**src/rtl/viterbi_pkg.sv**
```systemverilog
// Shared definitions for the frame-based K=3 rate-1/2 Viterbi decoder:
// FSM encoding, code generators, parameter defaults and trellis helpers.
package viterbi_pkg;

  localparam int NSYM_DEF    = 4;
  localparam int PM_W_DEF    = 5;
  localparam int PM_INIT_DEF = 16;

  // Generator taps over {u, s1, s0}.
  localparam logic [2:0] G_ODD  = 3'b111;
  localparam logic [2:0] G_EVEN = 3'b101;

  typedef enum logic [1:0] {
    ST_IDLE = 2'd0,
    ST_ACS  = 2'd1,
    ST_TB   = 2'd2,
    ST_OUT  = 2'd3
  } state_e;

  // Encoder output {odd, even} for input bit u leaving state s = {s1, s0}.
  function automatic logic [1:0] branch_out(input logic u, input logic [1:0] s);
    logic [2:0] taps;
    taps = {u, s};
    return {^(taps & G_ODD), ^(taps & G_EVEN)};
  endfunction

  function automatic logic [1:0] hamming2(input logic [1:0] a, input logic [1:0] b);
    logic [1:0] diff;
    diff = a ^ b;
    return {1'b0, diff[1]} + {1'b0, diff[0]};
  endfunction

endpackage

```
**src/rtl/viterbi_acs4.sv**
```systemverilog
// Combinational add-compare-select for the 4-state trellis: one stage of
// new path metrics plus one survivor bit per destination state.
module viterbi_acs4
  import viterbi_pkg::*;
#(
  parameter int PM_W = PM_W_DEF
) (
  input  logic [3:0][PM_W-1:0] pm_i,
  input  logic [1:0]           sym_i,
  output logic [3:0][PM_W-1:0] pm_o,
  output logic [3:0]           surv_o
);

  // Destination n = {u, s1} is reached from {n[0], 0} and {n[0], 1}.
  for (genvar n = 0; n < 4; n++) begin : g_state
    localparam int   P_LO = 2 * (n % 2);
    localparam int   P_HI = P_LO + 1;
    localparam logic U    = (n / 2) == 1;

    logic [PM_W-1:0] m_lo;
    logic [PM_W-1:0] m_hi;

    assign m_lo = pm_i[P_LO] + PM_W'(hamming2(branch_out(U, 2'(P_LO)), sym_i));
    assign m_hi = pm_i[P_HI] + PM_W'(hamming2(branch_out(U, 2'(P_HI)), sym_i));

    // Strict compare: equal metrics keep the lower predecessor, survivor 0.
    assign surv_o[n] = (m_hi < m_lo);
    assign pm_o[n]   = surv_o[n] ? m_hi : m_lo;
  end

endmodule

```
**src/rtl/viterbi_frame_ctrl.sv**
```systemverilog
// Frame controller: accepts NSYM received pairs, runs one ACS stage per
// cycle, traces back one stage per cycle and presents the decoded bits.
module viterbi_frame_ctrl
  import viterbi_pkg::*;
#(
  parameter int NSYM    = NSYM_DEF,
  parameter int PM_W    = PM_W_DEF,
  parameter int PM_INIT = PM_INIT_DEF
) (
  input  logic                clk,
  input  logic                rst_n,
  input  logic [2*NSYM-1:0]   in_data,
  input  logic                in_valid,
  output logic                in_ready,
  output logic [NSYM-1:0]     out_data,
  output logic [PM_W-1:0]     out_metric,
  output logic                out_valid,
  input  logic                out_ready,
  output logic                busy
);

  localparam int CNT_W = (NSYM > 1) ? $clog2(NSYM) : 1;
  localparam logic [CNT_W-1:0] LAST_STEP = CNT_W'(NSYM - 1);

  state_e                  state_q;
  logic                    in_ready_q;
  logic [2*NSYM-1:0]       frame_q;
  logic [3:0][PM_W-1:0]    pm_q;
  logic [NSYM-1:0][3:0]    surv_q;
  logic [CNT_W-1:0]        step_q;
  logic [1:0]              tb_state_q;
  logic [NSYM-1:0]         out_data_q;
  logic [PM_W-1:0]         out_metric_q;
  logic                    out_valid_q;

  logic [1:0]              sym;
  logic [3:0][PM_W-1:0]    pm_d;
  logic [3:0]              surv_d;
  logic [1:0]              best_state;
  logic [PM_W-1:0]         best_metric;

  viterbi_acs4 #(.PM_W(PM_W)) u_acs (
    .pm_i   (pm_q),
    .sym_i  (sym),
    .pm_o   (pm_d),
    .surv_o (surv_d)
  );

  always_comb begin
    // NOTE: every combinational output gets a default first so no path
    // through the block leaves it unassigned and infers a latch.
    sym         = '0;
    best_state  = '0;
    best_metric = pm_d[0];
    for (int i = 0; i < NSYM; i++) begin
      if (step_q == CNT_W'(i)) sym = frame_q[2*i +: 2];
    end
    // Strict compare keeps the lowest-indexed state on a tie.
    for (int k = 1; k < 4; k++) begin
      if (pm_d[k] < best_metric) begin
        best_state  = 2'(k);
        best_metric = pm_d[k];
      end
    end
  end

  // NOTE: sequential state uses non-blocking assignments only, so every
  // register samples the pre-edge values regardless of statement order.
  always_ff @(posedge clk or negedge rst_n) begin
    if (!rst_n) begin
      state_q      <= ST_IDLE;
      in_ready_q   <= 1'b0;
      frame_q      <= '0;
      pm_q         <= '0;
      // NOTE: the survivor store is only NSYM x 4 flops, not a RAM, so it is
      // cleared with everything else rather than left uninitialised.
      surv_q       <= '0;
      step_q       <= '0;
      tb_state_q   <= '0;
      out_data_q   <= '0;
      out_metric_q <= '0;
      out_valid_q  <= 1'b0;
    end else begin
      case (state_q)
        ST_IDLE: begin
          in_ready_q <= 1'b1;
          if (in_valid && in_ready_q) begin
            in_ready_q <= 1'b0;
            frame_q    <= in_data;
            pm_q       <= {{3{PM_W'(PM_INIT)}}, {PM_W{1'b0}}};
            step_q     <= '0;
            state_q    <= ST_ACS;
          end
        end
        ST_ACS: begin
          pm_q           <= pm_d;
          surv_q[step_q] <= surv_d;
          if (step_q == LAST_STEP) begin
            out_metric_q <= best_metric;
            tb_state_q   <= best_state;
            state_q      <= ST_TB;
          end else begin
            step_q <= step_q + 1'b1;
          end
        end
        ST_TB: begin
          // The decoded bit is s1 of the state reached after this stage.
          out_data_q[step_q] <= tb_state_q[1];
          tb_state_q         <= {tb_state_q[0], surv_q[step_q][tb_state_q]};
          if (step_q == '0) begin
            out_valid_q <= 1'b1;
            state_q     <= ST_OUT;
          end else begin
            step_q <= step_q - 1'b1;
          end
        end
        ST_OUT: begin
          if (out_ready) begin
            out_valid_q <= 1'b0;
            in_ready_q  <= 1'b1;
            state_q     <= ST_IDLE;
          end
        end
        default: state_q <= ST_IDLE;
      endcase
    end
  end

  assign in_ready   = in_ready_q;
  assign out_data   = out_data_q;
  assign out_metric = out_metric_q;
  assign out_valid  = out_valid_q;
  assign busy       = (state_q != ST_IDLE);

endmodule

```
**config.mk**
```make
export PLATFORM = ihp-sg13g2
export DESIGN_NAME = viterbi_frame_ctrl
export DESIGN_NICKNAME = d
export VERILOG_FILES = /design/src/rtl/viterbi_pkg.sv /design/src/rtl/viterbi_acs4.sv /design/src/rtl/viterbi_frame_ctrl.sv
export SDC_FILE = /design/constraint.sdc
export NUM_CORES = 1
export LEC_CHECK = 0
export ABC_CLOCK_PERIOD_IN_PS = 5000
export BUFFER_PORTS_ARGS = -buffer_cell sg13g2_buf_2
export CAP_MARGIN = 15
export CORE_ASPECT_RATIO = 0.75
export CORE_UTILIZATION = 55
export CTS_CLUSTER_DIAMETER = 40
export DETAILED_ROUTE_END_ITERATION = 8
export HOLD_SLACK_MARGIN = 0.02
export PLACE_DENSITY = 0.74
export RECOVER_POWER = 100
export SLEW_MARGIN = 20
export SYNTH_ARGS = -nofsm -noshare
export SYNTH_HDL_FRONTEND = slang
export SYNTH_HIERARCHICAL = 1
export SYNTH_SLANG_ARGS = --single-unit
```
**constraint.sdc**
```tcl
create_clock -name clk -period 5 [get_ports clk]
set_input_delay 0.5 -clock clk [delete_from_list [all_inputs] [get_ports clk]]
set_output_delay 0.5 -clock clk [all_outputs]
set_load 0.05 [all_outputs]
```
Word-level counts from Yosys, hierarchy flattened
Cells that the tools add are included.
{"block": "totals", "word_cells": 116, "inputBits": 12, "out_inout_bits": 12, "register_bits": 61, "latch_bits": 0, "n_memories": 0, "mem_bits_rw": 0, "romBits": 0}
{"block": "op_classes", "add_sub_neg": 14, "n_bitwise": 3, "shift": 0, "magnitude_cmp": 10, "n_eq_ne": 12, "multipliers": 0, "div_mod_pow": 0, "mux": 43, "n_reduce_logical": 18}
{"cell": "5-bit by 2-bit adder with 5-bit output", "count": 8}
{"cell": "20-bit case mux with 2 select lines", "count": 1}
{"cell": "5-bit less-than comparator", "count": 7}
{"cell": "5-bit 2-to-1 mux", "count": 7}
{"cell": "2-bit 2-to-1 mux", "count": 14}
{"cell": "20-bit 2-to-1 mux", "count": 1}
{"cell": "16-bit bitwise mux", "count": 1}
{"cell": "2-bit != test, second input constant", "count": 6}
{"cell": "2-bit AND reduction", "count": 5}
{"cell": "2-bit nonzero test", "count": 5}
{"cell": "1-bit by 1-bit adder with 2-bit output", "count": 4}
{"cell": "4-bit binary-select mux with 2-bit select", "count": 1}
{"cell": "4-bit demux with 2-bit select", "count": 1}
{"cell": "2-bit equality test, second input constant", "count": 4}
{"cell": "4-bit 2-to-1 mux", "count": 2}
{"cell": "2-bit case mux with 4 select lines", "count": 1}
{"cell": "4-bit AND reduction", "count": 2}
{"cell": "1-bit 2-to-1 mux", "count": 7}
{"cell": "2-bit by 3-bit less-than comparator with 1-bit output, second input constant", "count": 2}
{"cell": "2-bit case mux with 3 select lines", "count": 1}
{"cell": "4-bit bitwise mux", "count": 1}
{"cell": "2-bit by 1-bit equality test with 1-bit output, second input constant", "count": 2}
{"cell": "2-bit logical NOT", "count": 2}
{"cell": "1-bit case mux with 2 select lines", "count": 2}
{"cell": "other kinds (11)", "count": 13}

Logic depth before layout (Yosys ltp)
Gate-level depths: netlist (run 1).
{"block": "depth", "word_depth": 18, "ltp_mapped": 24, "mapped_depth_nobuf": 21}

By module
Netlist (run 1), hierarchy kept.
{"mod": "viterbi_frame_ctrl", "cells_per_inst": 336, "area_each_um2": 5915.8, "instances": 1, "seq_area_each_um2": 2988.3}
{"mod": "viterbi_acs4", "cells_per_inst": 234, "area_each_um2": 2325.8, "instances": 1, "seq_area_each_um2": 0.0}

Least setup slack after synthesis (run 1)
No wires, ideal clock.
{"block": "synth_path", "path_kind": "reg-to-reg", "startpoint": "reg step_q[0]", "endpoint": "reg tb_state_q[0]", "n_path_buf": 2, "stages_incl_launch_ff": 24, "required_ps": 4861, "path_slack_ps": 1075, "synth_period_minus_slack_ps": 3925, "arrival_ps": 3786, "setup_ps": 139, "path_cell_list": "dfrbpq_1 -> buf_1 -> mux4_1 -> buf_8 -> o21ai_1 -> a21oi_1 -> xor2_1 -> a22oi_1 -> a221oi_1 -> a21oi_1 -> nor2_2 -> mux2_1 -> a221oi_1 -> nor2b_2 -> o21ai_1 -> a221oi_1 -> nor2_2 -> nor4_1 -> nor2_1 -> a22oi_1 -> a221oi_1 -> nor3_1 -> nor3_1 -> a221oi_1"}
{"element": "from (decl)", "line": "viterbi_frame_ctrl.sv:30", "rtl": "logic [CNT_W-1:0] step_q;"}
{"element": "from (signal assigned)", "line": "viterbi_frame_ctrl.sv:103", "rtl": "step_q <= step_q + 1'b1;"}
{"element": "from (signal assigned)", "line": "viterbi_frame_ctrl.sv:114", "rtl": "step_q <= step_q - 1'b1;"}
{"element": "to (signal assigned)", "line": "viterbi_frame_ctrl.sv:100", "rtl": "tb_state_q <= best_state;"}
{"element": "to (signal assigned)", "line": "viterbi_frame_ctrl.sv:109", "rtl": "tb_state_q <= {tb_state_q[0], surv_q[step_q][tb_state_q]};"}
{"element": "to (decl)", "line": "viterbi_frame_ctrl.sv:31", "rtl": "logic [1:0] tb_state_q;"}

==> flow_summary.toml, run 1 <==
[critical_path]
worstPathRequired_ns = 5.14
path_common_cell = "a221oi_1"
slowest_stage = "dfrbpq_1"
slowest_delay_ns = 0.28
crit_type = "flop to flop"
setup.worst_path.start_class = "flop"
arrival_ns = 4.69
crit_path_end_kind = "flop"
cp_cell_sequence = "buf_1 -> mux4_1 -> buf_1 -> o21ai_1 -> a21oi_1 -> xor2_1 -> a22oi_1 -> a221oi_1 -> a21oi_1 -> nor2_2 -> mux2_1 -> a221oi_1 -> buf_2 -> nor2b_2 -> o21ai_1 -> a221oi_1 -> nor2_2 -> nor4_1 -> nor2_1 -> a22oi_1 -> a221oi_1 -> nor3_1 -> nor3_1 -> a221oi_1"
startpoint = "step_q[1]"
crit_fanout = 8
timing.rr.start = "step_q[1]"

[clock_network]
cts_max_level = 4
cts_hold_buf = 0
cts_resized = 0
clk_latency_ns = 0.29
cts_tree = "built"
cts_sinks = 61
clkTransAtPathRegs_ns = 0.03
postCtsSetupBuffers = 0
clock_path_buffers = 2
cts_buffers = 17
cts-root-buf = "buf_8"

[detailed_routing]
drtIter0Drc = 270
vias = 4332
ant_nets = 0
drtPass1Iterations = 4
drt_wl_total_microns = 16850
drc = 0
via_per_inst = 6.920
post_drt_wl_per_cell_microns = 26.92

[cells_and_area]
multi_input_area_sq_mm = 0.004699
final_cell_mix = "dfrbpq_1 (61), inv_1 (52), buf_1 (51)"
diodes = 0
area.sequential_sq_mm = 0.002988
syn2layout_area_growth_pct = 11.49
fillers = 728
finalNetCount = 637
drive_gt1_frac = 0.05911
stdcell_area_sq_mm = 0.009190
final_common_cell = "dfrbpq_1"

[sta]
tightest_slew_ns = 0.4771
max_slew_margin = 0.8097
drv_fanout = 1
period_minus_slack_ns = 4.550
clock.fmax_mhz = 219.8
tns_ns = 0
setup_viol = 0
finalClockSkew_ns = 0.007052
finalCritPeriodShare = 0.9101
final_hold_viol_count = 0
drv_slew = 0
rsz0062_at_grt = "no"

[floorplanning]
die_w_microns = 176.4
row_count = 27
core_area_sq_mm = 0.01435
ios = 24
die-height_microns = 141.0
floorplan.die_area_sq_mm = 0.02487
nWellTaps = 0
start_util = 0.5743

[global_routing]
grt_max_degree = 17
grt_antenna_before_repair = 0
grt_usage = 0.09394
grt_pass1_vias = 4359
grt_first_pass_wirelength_microns = 27030
grt_overflow = 0

[logic_synthesis]
synthTopCellsByArea = "dfrbpq_1 (36%), mux2_1 (7.3%), a21oi_1 (4.7%)"
synth_area_per_cell_sq_um = 14.46
synth.largest_area_cell = "dfrbpq_1"
ys_ff_latch = 61
yosysSeqAreaShare = 0.3626
synth_nets = 582
ys_types = 34
yosysTopAreaCellShare = 0.3626
syn_inst = 570
ys_warn_count = 4
syn-cell-area_sq_mm = 0.008243

[run_status]
status = "finished, violations left"
violations = "fanout limit"

[place]
gp_congestion = 0.4902
placed_area_sq_mm = 0.008435
port-buffer-count = 23
dp_hpwl_microns = 13010

[job]
maxCapViolCount = 0

[min_path]
worstHoldPathType = "flop to flop"
hp-start = "out_metric[3]"
## registers in the layout, indices dropped and copies added, names as in the netlist
signal and cells:
out_valid 1, state_q 2, tb_state_q 2, in_ready 1, pm_q 20, frame_q 8, out_metric 5, step_q 2
out_data 4, surv_q 16
## cells by family after synthesis
family,Yosys count,synth area share
AND/OR/NAND/NOR,224,0.2336
AO/OA/AOI/OAI,136,0.1716
buffers and inverters,75,0.06605
flip-flops,61,0.3626
multiplexers,42,0.1099
XOR/XNOR,32,0.05636
## synth_stat cells, drive strengths merged
master,number
inv,49
nor4,6
a21o,8
nand3b,2
a221oi,15
or4,2
nand3,18
a21oi,45
xnor2,14
nor3,14
mux4,7
and2,17
a22oi,33
nor2,50
nand4,3
and4,1
nor2b,24
buf,26
or2,9
xor2,18
nand2b,32
o21ai,35
dfrbpq,61
mux2,35
nand2,46
## critical path: cells and delay by family (launching register included)
family,cells,cell delay (ns)
flip-flops,1,0.28
AND/OR/NAND/NOR,7,1.10
multiplexers,2,0.42
XOR/XNOR,1,0.19
buffers and inverters,3,0.54
AO/OA/AOI/OAI,11,1.87
## routing by layer
layer | vias to the layer above | track usage | routed length (microns)
Metal2 | 2022 | 0.2150 | 7712
Metal5 | - | 0 | 0
Metal4 | 0 | 0.001293 | 905
Metal1 | 2146 | - | -
Metal3 | 164 | 0.1647 | 8231
## path summary, 6_finish.rpt
kind	to	slack (ns)	depth (start not counted)
worst max-delay path	tb_state_q[0]	0.45	24
worst min-delay path	out_metric[3]	0.31	2
worst max register to register	tb_state_q[0]	0.45	24
worst min register to register	out_metric[3]	0.31	2
max in group asynchronous	pm_q[8]	3.65	4
min in group asynchronous	surv_q[9]	0.53	1
## cell type report
class / count / share of cell area
repair buffers: 62 / 0.05114
inverters: 49 / 0.02902
clock buffers: 17 / 0.08154
flip-flops and latches: 61 / 0.3252
multi-input cells: 434 / 0.5114
clock inverters: 3 / 0.001777
## through the flow
step           std cells  worst slack (ns)  hold slack [ns]    util
3_3_place_gp         603            0.7797           0.2951  0.5877
3_5_place_dp         603            0.3908           0.2911  0.5877
2_1_floorplan        570             1.075           0.2778       -
6_report             626            0.4497           0.3091  0.6402
5_1_grt              626           0.01388           0.3349  0.6402
4_1_cts              623            0.3361           0.3103  0.6410
Power of run 1 is not shown: default switching activity piles up to over one toggle a cycle in this logic, so the estimate is an artifact.
==> inputs of run 2 (changes only) <==
CTS_BUF_LIST = sg13g2_buf_8   (was default)
==> flow_summary.toml, run 2 (synthesis results as in run 1) <==
[critical_path]
r2r_setup_slack_ns = 0.44
arrival_ns = 4.64
worstPathRequired_ns = 5.07
slowest_stage = "o21ai_1"
timing.rr.start = "step_q[1]"
crit_fanout = 8
setup.worst_path.start_class = "flop"
slowest_delay_ns = 0.37
crit_type = "flop to flop"
startpoint = "step_q[1]"
r2r_cells = 22
reg2reg_to = "tb_state_q[0]"
cp_cell_sequence = "buf_1 -> mux4_1 -> xor2_1 -> and4_1 -> a221oi_1 -> a21oi_1 -> a21oi_1 -> a21oi_1 -> o21ai_1 -> a21oi_1 -> a21oi_1 -> and2_1 -> a221oi_1 -> a221oi_1 -> nor2_2 -> nor4_1 -> nor2_1 -> a22oi_1 -> a221oi_1 -> nor3_1 -> nor3_1 -> a221oi_1"
crit_path_end_kind = "flop"
critPathTopFamily = "compound AO/OA/AOI/OAI gates"
crit_buf_inv = 1

[floorplanning]
start_util = 0.5743
nWellTaps = 0
row_count = 27
ios = 24
core_area_sq_mm = 0.01435
die_w_microns = 176.4
die-height_microns = 141.0
floorplan.die_area_sq_mm = 0.02487

[cells_and_area]
finalNetCount = 637
drive_gt1_frac = 0.05751
syn2layout_area_growth_pct = 7.198
reg.largest.list = "pm_q: 20 flops, surv_q: 16 flops, frame_q: 8 flops"
final_common_cell = "dfrbpq_1"
largest_register_ffs = 20
regMostFlops = "pm_q"
fillers = 772
final_cell_mix = "dfrbpq_1 (61), inv_1 (52), buf_1 (51)"
diodes = 0
stdcell_area_sq_mm = 0.008836

[run_status]
violations = "fanout limit"
status = "finished, violations left"

[detailed_routing]
drc = 0
drtPass1Iterations = 4
vias = 4314
drt_wl_total_microns = 16560
post_drt_wl_per_cell_microns = 26.45
via_per_inst = 6.891
ant_nets = 0
drtIter0Drc = 273

[global_routing]
grt_usage = 0.09238
grt_overflow = 0
grt_first_pass_wirelength_microns = 26730
grt_max_degree = 17
grt_pass1_vias = 4346
grt_antenna_before_repair = 0

[clock_network]
cts_sinks = 61
cts_max_level = 4
clock_path_buffers = 2
cts_buffers = 17
cts-root-buf = "buf_8"
cts_tree = "built"
cts_resized = 0
clkTransAtPathRegs_ns = 0.03
clk_latency_ns = 0.22

[sta]
max_slew_margin = 0.8181
drv_slew = 0
clock.fmax_mhz = 219.2
rsz0062_at_grt = "no"
timing.hold.ws_ns = 0.3091
finalClockSkew_ns = 0.004923
tns_ns = 0
finalCritPeriodShare = 0.9124
setup_viol = 0
period_minus_slack_ns = 4.562
drv_fanout = 1
tightest_slew_ns = 0.4560
final_hold_viol_count = 0

[place]
dp_hpwl_microns = 13010
port-buffer-count = 23
placed_area_sq_mm = 0.008435
gp_congestion = 0.4902

[min_path]
min_path_cells = 2
min_to = "out_metric[3]"
hp-start = "out_metric[3]"
worstHoldPathType = "flop to flop"

[job]
maxCapViolCount = 0
-- run 2: changes by cell type in the layout (fill, tap and decap cells not counted) --
| cell | before | now |
|---|---|---|
| buf_16 | 16 | 0 |
| buf_8 | 1 | 17 |
| a21oi_1 | 43 | 44 |
| a21oi_2 | 2 | 1 |
-- run 2: worst min-delay path: stages, from the launching register on --
cell	delay, ns
dfrbpq_1	0.17
inv_1	0.03
o21ai_1	0.06
-- run 2: worst max-delay path by stage --
stage	endpoint	slack, ns	depth (start not counted)
3_5_place_dp	tb_state_q[0]	0.39	23
5_1_grt	tb_state_q[0]	0.04	22
3_3_place_gp	tb_state_q[0]	0.78	22
6_report	tb_state_q[0]	0.44	22
2_1_floorplan	tb_state_q[0]	1.07	23
4_1_cts	tb_state_q[0]	0.35	23
-- run 2: through the flow --
| step | setup slack (ns) | instances | util |
|---|---|---|---|
| 2_1_floorplan | 1.075 | 570 | - |
| 3_3_place_gp | 0.7797 | 603 | 0.5877 |
| 3_5_place_dp | 0.3908 | 603 | 0.5877 |
| 4_1_cts | 0.3493 | 623 | 0.6167 |
| 5_1_grt | 0.03500 | 626 | 0.6156 |
| 6_report | 0.4379 | 626 | 0.6156 |
-- run 2: final cells by class --
cell class	instances	area, sq um	area share
flip-flops and latches	61	2988	0.3382
clock buffers	17	401.0	0.04538
repair buffers	62	469.9	0.05318
multi-input cells	434	4694	0.5312
clock inverters	3	16.33	0.001848
inverters	49	266.7	0.03018
-- run 2: metal layers --
metal,routed length (microns),up-vias,track usage
Metal5,0,-,0
Metal4,698,0,0.0007387
Metal3,8168,150,0.1608
Metal2,7689,2017,0.2135
Metal1,-,2147,-
-- run 2: repair_timing --
action / 4_1_cts / 5_1_grt
setup endpoints to repair: 0 / 5
setup buffers: 0 / 3
hold buffers: 0 / 0
Power of run 2 is left out for the same reason.
==> inputs of run 3 (changes only) <==
ABC_AREA = 1   (was default)
HOLD_SLACK_MARGIN = 0.12   (was 0.02)
==> flow_summary.toml, run 3 <==
[clock_network]
cts_tree = "built"
cts_max_level = 4
cts_buffers = 17
cts_hold_buf = 0
postCtsSetupBuffers = 0
clkTransAtPathRegs_ns = 0.03
cts_resized = 0
cts-root-buf = "buf_8"
clock_path_buffers = 2
clk_latency_ns = 0.22
cts_sinks = 61

[critical_path]
crit_type = "flop to flop"
arrival_ns = 4.38
crit_fanout = 8
reg2reg_to = "out_metric[0]"
slowest_delay_ns = 0.37
r2r_cells = 39
slowest_stage = "xnor2_1"
setup.worst_path.start_class = "flop"
timing.rr.start = "step_q[1]"
r2r_setup_slack_ns = 0.73
worstPathRequired_ns = 5.10
path_common_cell = "nand2_1"
crit_path_end_kind = "flop"

[cells_and_area]
syn2layout_area_growth_pct = 8.494
stdcell_area_sq_mm = 0.008065
largest_register_ffs = 20
final_common_cell = "nand2_1"
drive_gt1_frac = 0.06740
finalNetCount = 649
final_cells = 638
diodes = 0
final_cell_mix = "nand2_1 (169), inv_1 (74), nor2_1 (63)"
reg.largest.list = "pm_q: 20 flops, surv_q: 16 flops, frame_q: 8 flops"
regMostFlops = "pm_q"

[detailed_routing]
drtIter0Drc = 288
drt_wl_total_microns = 15110
drtPass1Iterations = 4
vias = 4042
ant_nets = 0
post_drt_wl_per_cell_microns = 23.68
drc = 0
via_per_inst = 6.335

[floorplanning]
core_area_sq_mm = 0.01316
floorplan.die_area_sq_mm = 0.02296
start_util = 0.5648
die-height_microns = 135.7
ios = 24
nWellTaps = 0
row_count = 26
die_w_microns = 169.2

[logic_synthesis]
synth_nets = 596
synth.largest_area_cell = "dfrbpq_1"
yosysTopAreaCellShare = 0.4020
ys_types = 24
ys_warn_count = 4
synthTopCellsByArea = "dfrbpq_1 (40%), nand2_1 (15%), nor2_1 (6.2%)"
synth_area_per_cell_sq_um = 12.73
yosysSeqAreaShare = 0.4020
ys.flop_type = "dfrbpq_1"
syn_inst = 584
ys_ff_latch = 61
ys_top_cells_by_count = "nand2_1 (158), inv_1 (68), nor2_1 (63)"
yosys.cell_count.top_type = "nand2_1"
syn-cell-area_sq_mm = 0.007434

[place]
place_ws_ns = 1.105
gp_congestion = 0.4825
dp_hpwl_microns = 11900
dp.cells = 618
placed_area_sq_mm = 0.007722
port-buffer-count = 23

[run_status]
violations = "fanout limit"
status = "finished, violations left"

[sta]
timing.final.ws_setup_ns = 0.7259
drv_slew = 0
finalClockSkew_ns = 0.003777
clock.fmax_mhz = 234.0
tns_ns = 0
rsz0062_at_grt = "no"
max_slew_margin = 0.8408
tightest_slew_ns = 0.3992
period_minus_slack_ns = 4.274
finalCritPeriodShare = 0.8548
final_hold_viol_count = 0
drv_fanout = 1
setup_viol = 0

[global_routing]
grt_antenna_before_repair = 0
grt_pass1_vias = 3938
grt_first_pass_wirelength_microns = 24230
grt_usage = 0.09331
grt_max_degree = 17
grt_overflow = 0

[min_path]
min_path_cells = 2
worstHoldPathType = "flop to flop"
min_to = "surv_q[10]"
hp-start = "surv_q[10]"

[job]
maxCapViolCount = 0
run 3: cell types whose count changed in the layout (fill, tap and decap cells not counted), sizes merged, moves of 16 or more:
cell / delta
a22oi: -19
xor2: -16
a21oi: -16
and2: -17
xnor2: +17
nor2b: -18
nand3: +29
nand2: +134
nand2b: -21
inv: +22
mux2: -27
buf: -22
run 3: layer usage:
| metal | wire (microns) | global-route usage |
|---|---|---|
| Metal5 | 0 | 0 |
| Metal4 | 485 | 0 |
| Metal3 | 7220 | 0.1567 |
| Metal2 | 7405 | 0.2245 |
run 3: final cells by class:
cell class                 count  area [sq um]
clock buffer                  17         401.0
clock inverter                 3         16.33
fill                         725          5097
inverter                      71         386.5
multi-input combinational    446          3964
sequential                    61          2988
timing repair buffer          40         308.4
run 3: worst max-delay path by stage:
stage / end / startpoint
floorplan: out_metric[0] / step_q[1]
global placement: out_metric[0] / step_q[1]
detailed placement: out_metric[3] / step_q[1]
CTS: out_metric[3] / step_q[1]
global route: out_metric[3] / step_q[1]
finish: out_metric[0] / step_q[1]
run 3: critical path: cells and delay by family (launching register included):
family / cells / cell delay [ns]
compound gates: 3 / 0.33
simple gates: 32 / 2.80
buf+inv: 2 / 0.15
flops: 1 / 0.21
xor+xnor: 2 / 0.67
run 3: metrics by stage:
step | util | hold slack (ns)
finish | 0.6128 | 0.2913
CTS | 0.6184 | 0.2903
global route | 0.6128 | 0.3096
detailed placement | 0.5867 | 0.2821
floorplan | - | 0.2679
global placement | 0.5867 | 0.2816
run 3: cell families (layout without fill, tap and decap cells):
| family | count (synthesis) | in the layout | synth area share |
|---|---|---|---|
| buffers and inverters | 77 | 131 | 0.05858 |
| AOI/OAI and AO/OA | 91 | 91 | 0.1183 |
| DFF | 61 | 61 | 0.4020 |
| and+or+nand+nor | 314 | 314 | 0.3371 |
| xor gates and xnor gates | 33 | 33 | 0.06444 |
| muxes | 8 | 8 | 0.01953 |
Power of run 3 is left out for the same reason.
